--- config.mk ---
export PLATFORM = asap7
export DESIGN_NAME = and_gate
export DESIGN_NICKNAME = d
export VERILOG_FILES = /design/src/rtl/and_gate.sv
export SDC_FILE = /design/constraint.sdc
export NUM_CORES = 1
export LEC_CHECK = 0
export ABC_AREA = 0
export BUFFER_PORTS_ARGS = -buffer_cell BUFx2_ASAP7_75t_R
export CAP_MARGIN = 20
export CORE_UTILIZATION = 51
export CORNER = WC
export CTS_BUF_LIST = BUFx8_ASAP7_75t_R
export DETAILED_ROUTE_END_ITERATION = 6
export HOLD_SLACK_MARGIN = 8.0
export PLACE_DENSITY = 0.87
export SLEW_MARGIN = 25
export SYNTH_ARGS = -nofsm -noshare
export SYNTH_HDL_FRONTEND = slang
export SYNTH_SLANG_ARGS = --single-unit
--- constraint.sdc ---
# times in ps, capacitances in fF
create_clock -name clk -period 470 [get_ports clk]
set_input_delay 70.5 -clock clk [delete_from_list [all_inputs] [get_ports clk]]
set_output_delay 70.5 -clock clk [all_outputs]
set_load 2 [all_outputs]
--- src/rtl/and_gate.sv ---
// Registered bitwise AND with a PIPE_STAGES-deep valid-tracked pipeline,
// all/any status flags and a saturating counter of all-set rises.
module and_gate #(
  parameter int WIDTH       = 1,
  parameter int PIPE_STAGES = 1,
  parameter int CNT_WIDTH   = 16
) (
  input  logic                 clk,
  input  logic                 rst,
  input  logic [WIDTH-1:0]     a,
  input  logic [WIDTH-1:0]     b,
  input  logic                 in_valid,
  input  logic                 clr_count,
  output logic [WIDTH-1:0]     out,
  output logic                 out_valid,
  output logic                 out_all,
  output logic                 out_any,
  output logic [CNT_WIDTH-1:0] rise_count
);

  logic [WIDTH-1:0]     data_reg  [PIPE_STAGES];
  logic                 valid_reg [PIPE_STAGES];
  logic                 prev_all_reg;
  logic                 prev_all_next;
  logic [CNT_WIDTH-1:0] rise_count_reg;
  logic [CNT_WIDTH-1:0] rise_count_next;

  // Each stage loads only when its incoming valid is set, so data holds
  // through bubbles; valid bits shift unconditionally.
  generate
    for (genvar gi = 0; gi < PIPE_STAGES; gi++) begin : g_stage
      if (gi == 0) begin : g_first
        always_ff @(posedge clk) begin
          if (rst) begin
            data_reg[0]  <= '0;
            valid_reg[0] <= 1'b0;
          end else begin
            valid_reg[0] <= in_valid;
            if (in_valid) begin
              data_reg[0] <= a & b;
            end
          end
        end
      end else begin : g_later
        always_ff @(posedge clk) begin
          if (rst) begin
            data_reg[gi]  <= '0;
            valid_reg[gi] <= 1'b0;
          end else begin
            valid_reg[gi] <= valid_reg[gi-1];
            if (valid_reg[gi-1]) begin
              data_reg[gi] <= data_reg[gi-1];
            end
          end
        end
      end
    end
  endgenerate

  assign out       = data_reg[PIPE_STAGES-1];
  assign out_valid = valid_reg[PIPE_STAGES-1];
  assign out_all   = &out;
  assign out_any   = |out;

  // prev_all follows valid results only; clear beats a same-edge increment.
  always_comb begin
    prev_all_next   = prev_all_reg;
    rise_count_next = rise_count_reg;
    if (out_valid) begin
      prev_all_next = out_all;
      if (out_all && !prev_all_reg && (rise_count_reg != {CNT_WIDTH{1'b1}})) begin
        rise_count_next = rise_count_reg + 1'b1;
      end
    end
    if (clr_count) begin
      rise_count_next = '0;
    end
  end

  always_ff @(posedge clk) begin
    if (rst) begin
      prev_all_reg   <= 1'b0;
      rise_count_reg <= '0;
    end else begin
      prev_all_reg   <= prev_all_next;
      rise_count_reg <= rise_count_next;
    end
  end

  assign rise_count = rise_count_reg;

endmodule

After elaboration in Yosys (flattened, before gate mapping) --
Memory sizes are Yosys's and may differ from the RTL's. Index checks and enable logic that the tools add are counted.
Word-level totals: register bits 17, RAM bits 2, bits of input ports 6, output and inout port bits 20, logic and storage cells 24, memories 2
Cells by class: $add $sub $neg 1, equal/unequal tests 1, mux-type cells 10, bitwise gates (word level) 1, reduce and logical (&&, ||, !) cells 7
Memory list:
- data_reg | depth 1, bits a word 1, rd ports 1, clocked after memory_dff 0, write ports 1, RTL line 21 | logic [WIDTH-1:0] data_reg [PIPE_STAGES];
- valid_reg | depth 1, bits a word 1, rd ports 1, clocked after memory_dff 0, write ports 1, RTL line 22 | logic valid_reg [PIPE_STAGES];
Operator list (number):
- 16-bit by 1-bit adder with 16-bit output, second input constant | 1
- 16-bit != test, second input constant | 1
- 1-bit 2-to-1 mux | 10
- 1-bit logical AND | 2
- 2-bit AND reduction | 1
- 1-bit OR reduction | 2
- 2-bit OR reduction | 1
- 1-bit AND | 1
- 1-bit zero test | 1

Longest topological paths before layout --
Gate-level depths: netlist of the first run.
word-level depth 5, mapped depth 7, mapped depth without buffers 5

Least setup slack after synthesis of the first run --
No wires, ideal clock.
kind register to register, start register rise_count_reg[0] (netlist: rise_count[0]), end register rise_count_reg[15] (netlist: rise_count[15]), setup time 30.0 ps, arrival time 385.1 ps, required time 440.0 ps, slack 55.0 ps, stages on the path, launching flop included 6, path buffers 0, clock period less this slack 415.0 ps, cells stage by stage DFFHQNx1 OR3x1 OR5x1 OR3x1 OR3x1 AOI21x1
On the way: cells in the longest elaborated chain, start to end 3, elaborated cells between the ends (all ways) 4, those cells by class 1 x add/sub; 1 x eq/ne; 2 x reduce/logical
RTL lines:
- from (decl) | RTL line 25 | logic [CNT_WIDTH-1:0] rise_count_reg;
- from (signal assigned) | RTL line 86 | rise_count_reg <= rise_count_next;
- parallel branches: the longest is 3 deep, another holds 16-bit by 1-bit adder with 16-bit output
Several ways; the timed one is not identified. A chain may end at the register's enable or synchronous reset.

Final worst setup path of the first run --
start memory data_reg[0], end register rise_count_reg[15] (netlist: rise_count[15])
On the way: cells in the longest elaborated chain, start to end 4
RTL lines:
- from (decl) | RTL line 21
- memory read 1 x 1 bit
- 1-bit logical AND (2 in series) | RTL line 71 | if (out_all && !prev_all_reg && (rise_count_reg != {CNT_WIDTH{1'b1}})) begin
- 2-bit AND reduction (no source line)
Every way passes these cells.

==> results of run 1 <==
layer usage:
layer | vias to the layer above | GRT usage | share of wire
M1 | 432 | - | -
M2 | 531 | 0.118 | 0.32
M3 | 57 | 0.133 | 0.51
M4 | 22 | 0.0260 | 0.096
M5 | 0 | 0.0341 | 0.060
M6 | 0 | 0 | 0
M7 | - | 0 | 0
critical path: cells and delay by family (launching register included):
family	cells	cell delay (ps)
simple gates	4	277
flops	1	100
compound gates	1	18
area by class of cell:
class | instances | area [sq um]
Fill cell | 146 | 9.08
Timing Repair Buffer | 32 | 2.33
Clock inverter | 1 | 0.0437
Inverter | 22 | 0.962
Tap cell | 38 | 1.11
Clock buffer | 3 | 0.525
Multi-Input combinational cell | 69 | 7.00
Sequential cell | 19 | 5.54
synth_stat cells:
master    number
OR4x1          8
AOI211x1       1
XNOR2x1        2
OR5x1          1
BUFx6f         1
NOR2x1         5
NAND2x1        4
OAI21x1        6
BUFx2          6
OA21x2         1
OA211x2        2
AND3x1         8
NOR3x1         1
AO21x1         5
XNOR2x2        2
AOI21x1        3
INVx1         22
DFFHQNx1      19
AND2x2         6
OR2x2          6
OR3x1          8
power groups by stage:
stage | Sequential, W | Clock [W] | Combinational [W]
after floorplan | 0.0000395 | 0 | 0.00000201
after detailed placement | 0.0000395 | 0 | 0.00000320
final | 0.0000383 | 0.0000290 | 0.00000321
after CTS | 0.0000383 | 0.0000294 | 0.00000322
after global routing | 0.0000383 | 0.0000309 | 0.00000333
after global placement | 0.0000395 | 0 | 0.00000313
cells by family (layout without fill, tap and decap cells):
logic type,Yosys count,count (layout),share of synthesized area
XOR/XNOR,4,4,0.0476
flip-flops,19,19,0.393
buffers and inverters,29,58,0.110
AND/OR/NAND/NOR,47,47,0.307
AO/OA/AOI/OAI,18,18,0.142
worst paths after layout:
path | cells past startpoint | slack [ps] | end
worst max register to register | 5 | 55 | rise_count[15]
worst min register to register | 1 | 85 | rise_count[15]
worst max-delay path | 5 | 55 | rise_count[15]
worst min-delay path | 2 | 44 | valid_reg[0]
metrics by stage:
| stage | hold slack, ps | utilization | area, sq um | power (W) |
|---|---|---|---|---|
| after floorplan | 79.8 | - | 14.1 | 0.0000415 |
| final | 43.8 | 0.658 | 17.5 | 0.0000705 |
| after CTS | 43.5 | 0.658 | 17.5 | 0.0000709 |
| after global routing | 42.8 | 0.658 | 17.5 | 0.0000725 |
| after global placement | 83.8 | 0.637 | 16.9 | 0.0000426 |
| after detailed placement | 83.9 | 0.637 | 16.9 | 0.0000427 |
==> results.py, run 1 <==
metrics = {
    "pwr": {
        "swShare": 0.192,
        "p_switching_w": 0.0000136,
        "powerDensity_mw_per_mm2": 4020,
        "pwr-share-clk": 0.411,
        "pwr-share-comb": 0.046,
        "leakagePower_nw": 240,
        "seqPwrFrac": 0.543,
        "ir_drop_uv": 2450,
        "power.internal_w": 0.0000567,
    },
    "synthesis": {
        "ys_top_cells_by_area": "DFFHQNx1 (39%), INVx1 (6.8%), OR4x1 (5.8%)",
        "synth_seq_cells": 19,
        "syn_area_per_cell_sq_um": 0.120,
        "syn-num-nets": 123,
        "synth_top_area_frac": 0.393,
        "synth_top_area_cell": "DFFHQNx1",
        "netlist_area_sq_um": 14.1,
        "syn_inst": 117,
        "ys_seq_area_frac": 0.393,
        "yosysWarnings": 1,
        "synthDistinctLibCells": 21,
    },
    "routing": {
        "wl_m4_um": 24,
        "viasPerCell": 5.66,
        "m2_length_um": 80,
        "drc": 0,
        "vias": 1042,
        "first_iter_violations": 14,
        "m3WireLength_um": 128,
        "wirelength_um": 249,
        "drtPass1Iterations": 2,
        "wl_per_cell_um": 1.35,
        "postRouteAntennaNets": 0,
    },
    "setup_path": {
        "cp-end-kind": "register",
        "path_class": "register to register",
        "worst_path_largest_cell_delay_ps": 101,
        "critPathLaunchType": "register",
        "crit_start": "data_reg[0]",
        "worstPathCellList": "OR2x2 -> OR5x1 -> OR3x1 -> OR3x1 -> AOI21x1",
        "slowest_stage": "OR5x1",
        "worstPathMaxFanout": 6,
        "crit_arrival_ps": 460,
        "cpMostUsedCell": "OR3x1",
        "critPathRequiredTime_ps": 514,
        "worstReg2RegStart": "data_reg[0]",
    },
    "die": {
        "io_pins": 26,
        "design.core.area_sq_um": 26.6,
        "die_w_um": 7.26,
        "dieArea_sq_um": 52.6,
        "die_h_um": 7.26,
        "start_util": 0.530,
        "rows": 19,
    },
    "clock_network": {
        "ctsResizeCount": 0,
        "clk_latency_ps": 63,
        "postCtsSetupRepairBufs": 0,
        "cts.sinks": 19,
        "h-tree-depth": 1,
        "cts_buffers": 3,
        "ctsHoldBuffers": 0,
        "cts_buffer_depth": 2,
        "root_buffer": "BUFx8",
        "clk_pin_slew_worst_paths_ps": 21,
        "tritoncts": "done",
    },
    "grt": {
        "grt_pass1_wl_um": 422,
        "first_global_vias": 1069,
        "track_usage": 0.0636,
        "grt_max_degree": 12,
        "grt-ovfl-total": 0,
    },
    "sta": {
        "grt_setup_unrepaired": "no",
        "drv_slew": 0,
        "period_share": 0.883,
        "relSlewSlack": 0.616,
        "finalSetupViolations": 0,
        "fin_skew_ps": 2.45,
        "hold_viol": 0,
        "fin_crit_ps": 415,
        "tightest_slew_ps": 123,
        "max_freq_mhz": 2410,
        "setup_ws_ps": 54.8,
        "fin_tns_setup_ps": 0,
    },
    "cells_and_area": {
        "diodes": 0,
        "fin_cells": 184,
        "final_nets": 153,
        "final_common_cell": "BUFx2",
        "largest_register_ffs": 16,
        "area_growth_syn_to_layout_pct": 24.3,
        "drive_gt1_frac": 0.356,
        "final_cell_mix": "BUFx2 (32), INVx1 (23), DFFHQNx1 (19)",
    },
    "place": {
        "port_buffers": 25,
        "place_congestion": 0.498,
        "dp_hpwl_um": 200,
        "placed_cells": 180,
        "place_ws_ps": 53.6,
    },
    "worst_hold_path": {
        "hold_path_startpoint": "in_valid",
        "min-delay-path-class": "input port to register",
    },
    "run": {
        "drv_cap": 0,
    },
    "outcome": {
        "outcome": "complete, no violations",
    },
}
Note: power is estimated with default switching activity, not from simulation.
==> run 2, diff against run 1 <==
Clock period 470 ps to 409 ps, I/O delays scaled along.
==> run 2 against run 1 <==
  * Global-route usage is 0.53 points lower
  * Cell count grew 4.9%
  * Die area stayed put
  * Critical path depth did not move
  * Setup slack got worse by 39 ps
  * First-iteration DRC count up 29%
  * Clock-buffer cell count is the same
  * Final area increased by 3.7%
  * Sequential power grew 14%
  * Routed wire length shrank 5.6%
  * Power grew 15%
  * Combinational power increased by 24%
  * Critical path type unchanged
==> results.py, run 2 (same netlist as run 1, synthesis figures left out) <==
metrics = {
    "outcome": {
        "outcome": "complete, no violations",
    },
    "clock_network": {
        "postCtsSetupRepairBufs": 0,
        "h-tree-depth": 1,
        "clk_pin_slew_worst_paths_ps": 21,
        "root_buffer": "BUFx8",
        "cts_buffer_depth": 2,
        "cts.sinks": 19,
        "clk_latency_ps": 62,
        "ctsHoldBuffers": 0,
        "cts_buffers": 3,
        "ctsResizeCount": 0,
        "tritoncts": "done",
    },
    "cells_and_area": {
        "largest_register_ffs": 16,
        "fillCellCount": 136,
        "fin_area_sq_um": 18.2,
        "drive_gt1_frac": 0.394,
        "multiInputGateArea_sq_um": 7.00,
        "fin_cells": 193,
        "diodes": 0,
        "seqCellArea_sq_um": 5.54,
        "area_growth_syn_to_layout_pct": 29.0,
        "final_common_cell": "BUFx2",
        "final_core_util": 0.683,
        "final_nets": 162,
        "final_cell_mix": "BUFx2 (41), INVx1 (23), DFFHQNx1 (19)",
    },
    "routing": {
        "wl_per_cell_um": 1.22,
        "drc": 0,
        "viasPerCell": 5.48,
        "postRouteAntennaNets": 0,
        "m3WireLength_um": 114,
        "drtPass1Iterations": 2,
        "wirelength_um": 235,
        "wl_m4_um": 20,
        "m2_length_um": 86,
        "first_iter_violations": 18,
        "vias": 1057,
    },
    "sta": {
        "period_share": 0.960,
        "hold_viol": 0,
        "drv_slew": 0,
        "finalSetupViolations": 0,
        "fin_crit_ps": 393,
        "fin_skew_ps": 2.13,
        "relSlewSlack": 0.597,
        "tightest_slew_ps": 129,
        "grt_setup_unrepaired": "no",
        "max_freq_mhz": 2550,
    },
    "pwr": {
        "ir_drop_uv": 2700,
        "leakagePower_nw": 254,
        "powerDensity_mw_per_mm2": 4450,
        "total_power_w": 0.0000808,
    },
    "worst_hold_path": {
        "min-delay-path-class": "input port to register",
    },
    "die": {
        "io_pins": 26,
        "die_w_um": 7.26,
        "design.core.area_sq_um": 26.6,
        "die_h_um": 7.26,
        "dieArea_sq_um": 52.6,
        "rows": 19,
        "start_util": 0.530,
    },
    "setup_path": {
        "worst-path-buf-inv": 0,
        "worst_path_largest_cell_delay_ps": 97,
        "worst-path-stages": 5,
        "worstPathMaxFanout": 6,
        "worstPathCellList": "OR3x1 -> OR5x1 -> OR3x1 -> OR3x1 -> AOI21x1",
        "crit_family": "simple AND/OR/NAND/NOR gates",
        "cpMostUsedCell": "OR3x1",
        "critPathCapture": "rise_count[15]",
        "crit_arrival_ps": 435,
        "worstReg2RegStart": "rise_count[4]",
        "crit_start": "rise_count[4]",
        "slowest_stage": "OR5x1",
        "r2r_end": "rise_count[15]",
        "path_class": "register to register",
        "critPathRequiredTime_ps": 451,
        "critPathLaunchType": "register",
        "regToRegSetupSlack_ps": 16,
        "cp-end-kind": "register",
        "rr_worst_depth": 5,
    },
    "grt": {
        "grt-ovfl-total": 0,
        "track_usage": 0.0583,
        "grt_pass1_wl_um": 399,
        "grt_max_degree": 12,
        "first_global_vias": 1059,
    },
    "place": {
        "placed_cells": 189,
        "place_congestion": 0.483,
        "postPlaceCellArea_sq_um": 17.6,
        "port_buffers": 25,
        "dp_hpwl_um": 189,
    },
    "run": {
        "drv_cap": 0,
    },
}
## run 2: changes by cell type in the layout (fill, tap and decap cells not counted), sizes merged
cell,delta
BUF,+9
## run 2: how the worst min path moves through the flow
| stage | to | slack (ps) | depth (start not counted) | start |
|---|---|---|---|---|
| floorplan | valid_reg[0] | 72 | 1 | in_valid |
| global placement | rise_count[15] | 84 | 1 | rise_count[15] |
| detailed placement | rise_count[15] | 83 | 1 | rise_count[15] |
| CTS | valid_reg[0] | 35 | 2 | in_valid |
| global route | valid_reg[0] | 35 | 2 | in_valid |
| finish | valid_reg[0] | 35 | 2 | in_valid |
## run 2: worst reg2reg max path: stages, from the launching register on
cell	delay, ps
DFFHQNx1	80
OR3x1	54
OR5x1	98
OR3x1	70
OR3x1	53
AOI21x1	18
## run 2: final cells by class
type	count	share of cell area
clock buffer	3	0.0289
sequential	19	0.305
clock inverter	1	0.00241
timing repair buffer	41	0.165
inverter	22	0.0530
multi-input combinational	69	0.385
tap	38	0.0610
## run 2: through the flow
step	worst slack [ps]	hold WS, ps	setup TNS (ps)
after floorplan	-6.05	72.3	-6.05
after global routing	7.23	35.4	0
final	16.2	35.2	0
after detailed placement	16.2	83.2	0
after CTS	17.5	34.9	0
after global placement	20.9	83.7	0
## run 2: metal layers
layer	global-route usage	vias to the layer above	share of wire
M7	0	-	0
M6	0	0	0
M5	0.0282	0	0.060
M4	0.0268	20	0.085
M3	0.122	51	0.49
M2	0.108	535	0.37
M1	-	451	-
## run 2: report_power, final
part / leakage (nW) / internal (W) / switching (W) / total, W
sequential: 48.0 / 0.0000437 / 0.000000123 / 0.0000438
combinational: 196 / 0.00000176 / 0.00000203 / 0.00000399
clock: 10.3 / 0.0000199 / 0.0000131 / 0.0000330
==> run 3, diff against run 2 <==
--- a/config.mk
+++ b/config.mk
@@ -14,5 +14,5 @@
 export DETAILED_ROUTE_END_ITERATION = 6
 export HOLD_SLACK_MARGIN = 8.0
-export PLACE_DENSITY = 0.87
+export PLACE_DENSITY = 0.77
 export SLEW_MARGIN = 25
 export SYNTH_ARGS = -nofsm -noshare
==> constraint.sdc (replaced) <==
# times in ps, capacitances in fF
create_clock -name clk -period 409 [get_ports clk]
set_input_delay 61.35 -clock clk [delete_from_list [all_inputs] [get_ports clk]]
set_output_delay 61.35 -clock clk [all_outputs]
set_load 0.5 [all_outputs]
==> run 3 against run 2 <==
  * First-iteration DRC count grew 5.6%
  * Core utilization is the same
  * Sequential cell count is the same
  * Clock-buffer cell count is the same
  * Power is essentially flat
  * Cell count is the same
  * Clock skew shrank 0.22 ps
  * Critical path depth is the same
  * Sequential power is essentially flat
  * Critical path type unchanged
==> results.py, run 3 (same netlist as run 1, synthesis figures left out) <==
metrics = {
    "clock_network": {
        "postCtsSetupRepairBufs": 0,
        "cts.sinks": 19,
        "ctsHoldBuffers": 0,
        "clk_pin_slew_worst_paths_ps": 21,
        "h-tree-depth": 1,
        "tritoncts": "done",
        "ctsResizeCount": 0,
        "cts_buffer_depth": 2,
        "root_buffer": "BUFx8",
        "cts_buffers": 3,
        "clk_latency_ps": 62,
    },
    "place": {
        "postPlaceCellArea_sq_um": 17.6,
        "placed_cells": 189,
        "dp_hpwl_um": 206,
        "place_congestion": 0.516,
        "port_buffers": 25,
    },
    "worst_hold_path": {
        "holdPathEnd": "valid_reg[0]",
        "hold_path_startpoint": "in_valid",
        "min-delay-path-class": "input port to register",
        "min_path_cells": 2,
    },
    "cells_and_area": {
        "drive_gt1_frac": 0.394,
        "area_growth_syn_to_layout_pct": 29.0,
        "final_common_cell": "BUFx2",
        "fin_cells": 193,
        "final_nets": 162,
        "largest_register_ffs": 16,
        "fin_area_sq_um": 18.2,
        "fillCellCount": 147,
        "diodes": 0,
        "final_cell_mix": "BUFx2 (41), INVx1 (23), DFFHQNx1 (19)",
    },
    "pwr": {
        "total_power_w": 0.0000809,
        "leakagePower_nw": 254,
        "powerDensity_mw_per_mm2": 4450,
        "ir_drop_uv": 2710,
    },
    "routing": {
        "drc": 0,
        "drtPass1Iterations": 2,
        "first_iter_violations": 19,
        "viasPerCell": 5.47,
        "postRouteAntennaNets": 0,
        "vias": 1055,
        "wl_per_cell_um": 1.27,
        "wirelength_um": 246,
    },
    "sta": {
        "fin_crit_ps": 391,
        "relSlewSlack": 0.603,
        "finalSetupViolations": 0,
        "tightest_slew_ps": 127,
        "hold_viol": 0,
        "fin_skew_ps": 1.91,
        "period_share": 0.957,
        "whs_ps": 34.4,
        "max_freq_mhz": 2560,
        "drv_slew": 0,
        "grt_setup_unrepaired": "no",
    },
    "setup_path": {
        "crit_arrival_ps": 434,
        "critPathLaunchType": "register",
        "worst_path_largest_cell_delay_ps": 96,
        "regToRegSetupSlack_ps": 18,
        "rr_worst_depth": 5,
        "worstPathCellList": "OR3x1 -> OR5x1 -> OR3x1 -> OR3x1 -> AOI21x1",
        "worstReg2RegStart": "rise_count[4]",
        "slowest_stage": "OR5x1",
        "cp-end-kind": "register",
        "critPathRequiredTime_ps": 451,
        "r2r_end": "rise_count[15]",
        "path_class": "register to register",
        "crit_start": "rise_count[4]",
        "worstPathMaxFanout": 6,
        "cpMostUsedCell": "OR3x1",
    },
    "die": {
        "die_w_um": 7.26,
        "io_pins": 26,
        "design.core.area_sq_um": 26.6,
        "start_util": 0.530,
        "dieArea_sq_um": 52.6,
        "rows": 19,
        "die_h_um": 7.26,
    },
    "outcome": {
        "outcome": "complete, no violations",
    },
    "grt": {
        "track_usage": 0.0625,
        "grt-ovfl-total": 0,
        "grt_pass1_wl_um": 423,
        "first_global_vias": 1075,
        "grt_max_degree": 12,
    },
    "run": {
        "drv_cap": 0,
    },
}
run 3: worst max path at each step:
stage                     endpoint  slack, ps  cells past startpoint
floorplan           rise_count[15]         -6                      5
global placement    rise_count[15]         20                      5
detailed placement  rise_count[15]         17                      5
CTS                 rise_count[15]         17                      5
global route        rise_count[15]          5                      5
finish              rise_count[15]         18                      5
run 3: metrics by stage:
stage          TNS [ps]   util  setup slack, ps
2_1_floorplan     -6.05      -            -6.05
3_3_place_gp          0  0.662             20.4
3_5_place_dp          0  0.662             16.6
4_1_cts               0  0.683             17.4
5_1_grt               0  0.683             4.74
6_report              0  0.683             17.7
run 3: cell type report:
class,instances,area [sq um],area share
clock buffer,3,0.525,0.0289
clock inverter,1,0.0437,0.00241
inverter,22,0.962,0.0530
multi-input combinational,69,7.00,0.385
sequential,19,5.54,0.305
tap,38,1.11,0.0610
timing repair buffer,41,2.99,0.165
run 3: worst max-delay path, delay by kind of cell (launching register included):
family,cells,cell delay (ps)
simple gates,4,272
flops,1,81
compound gates,1,18
run 3: power by group:
group / internal [W] / switching, W / total (W)
combinational: 0.00000176 / 0.00000179 / 0.00000374
clock: 0.0000199 / 0.0000134 / 0.0000333
sequential: 0.0000437 / 0.000000118 / 0.0000438
total: 0.0000653 / 0.0000154 / 0.0000809
run 3: metal layers:
| layer | GRT usage | part of all wire | wire [um] |
|---|---|---|---|
| M7 | 0 | 0 | 0 |
| M2 | 0.120 | 0.35 | 85 |
| M5 | 0.0332 | 0.069 | 17 |
| M6 | 0 | 0 | 0 |
| M4 | 0.0260 | 0.089 | 22 |
| M3 | 0.128 | 0.49 | 121 |
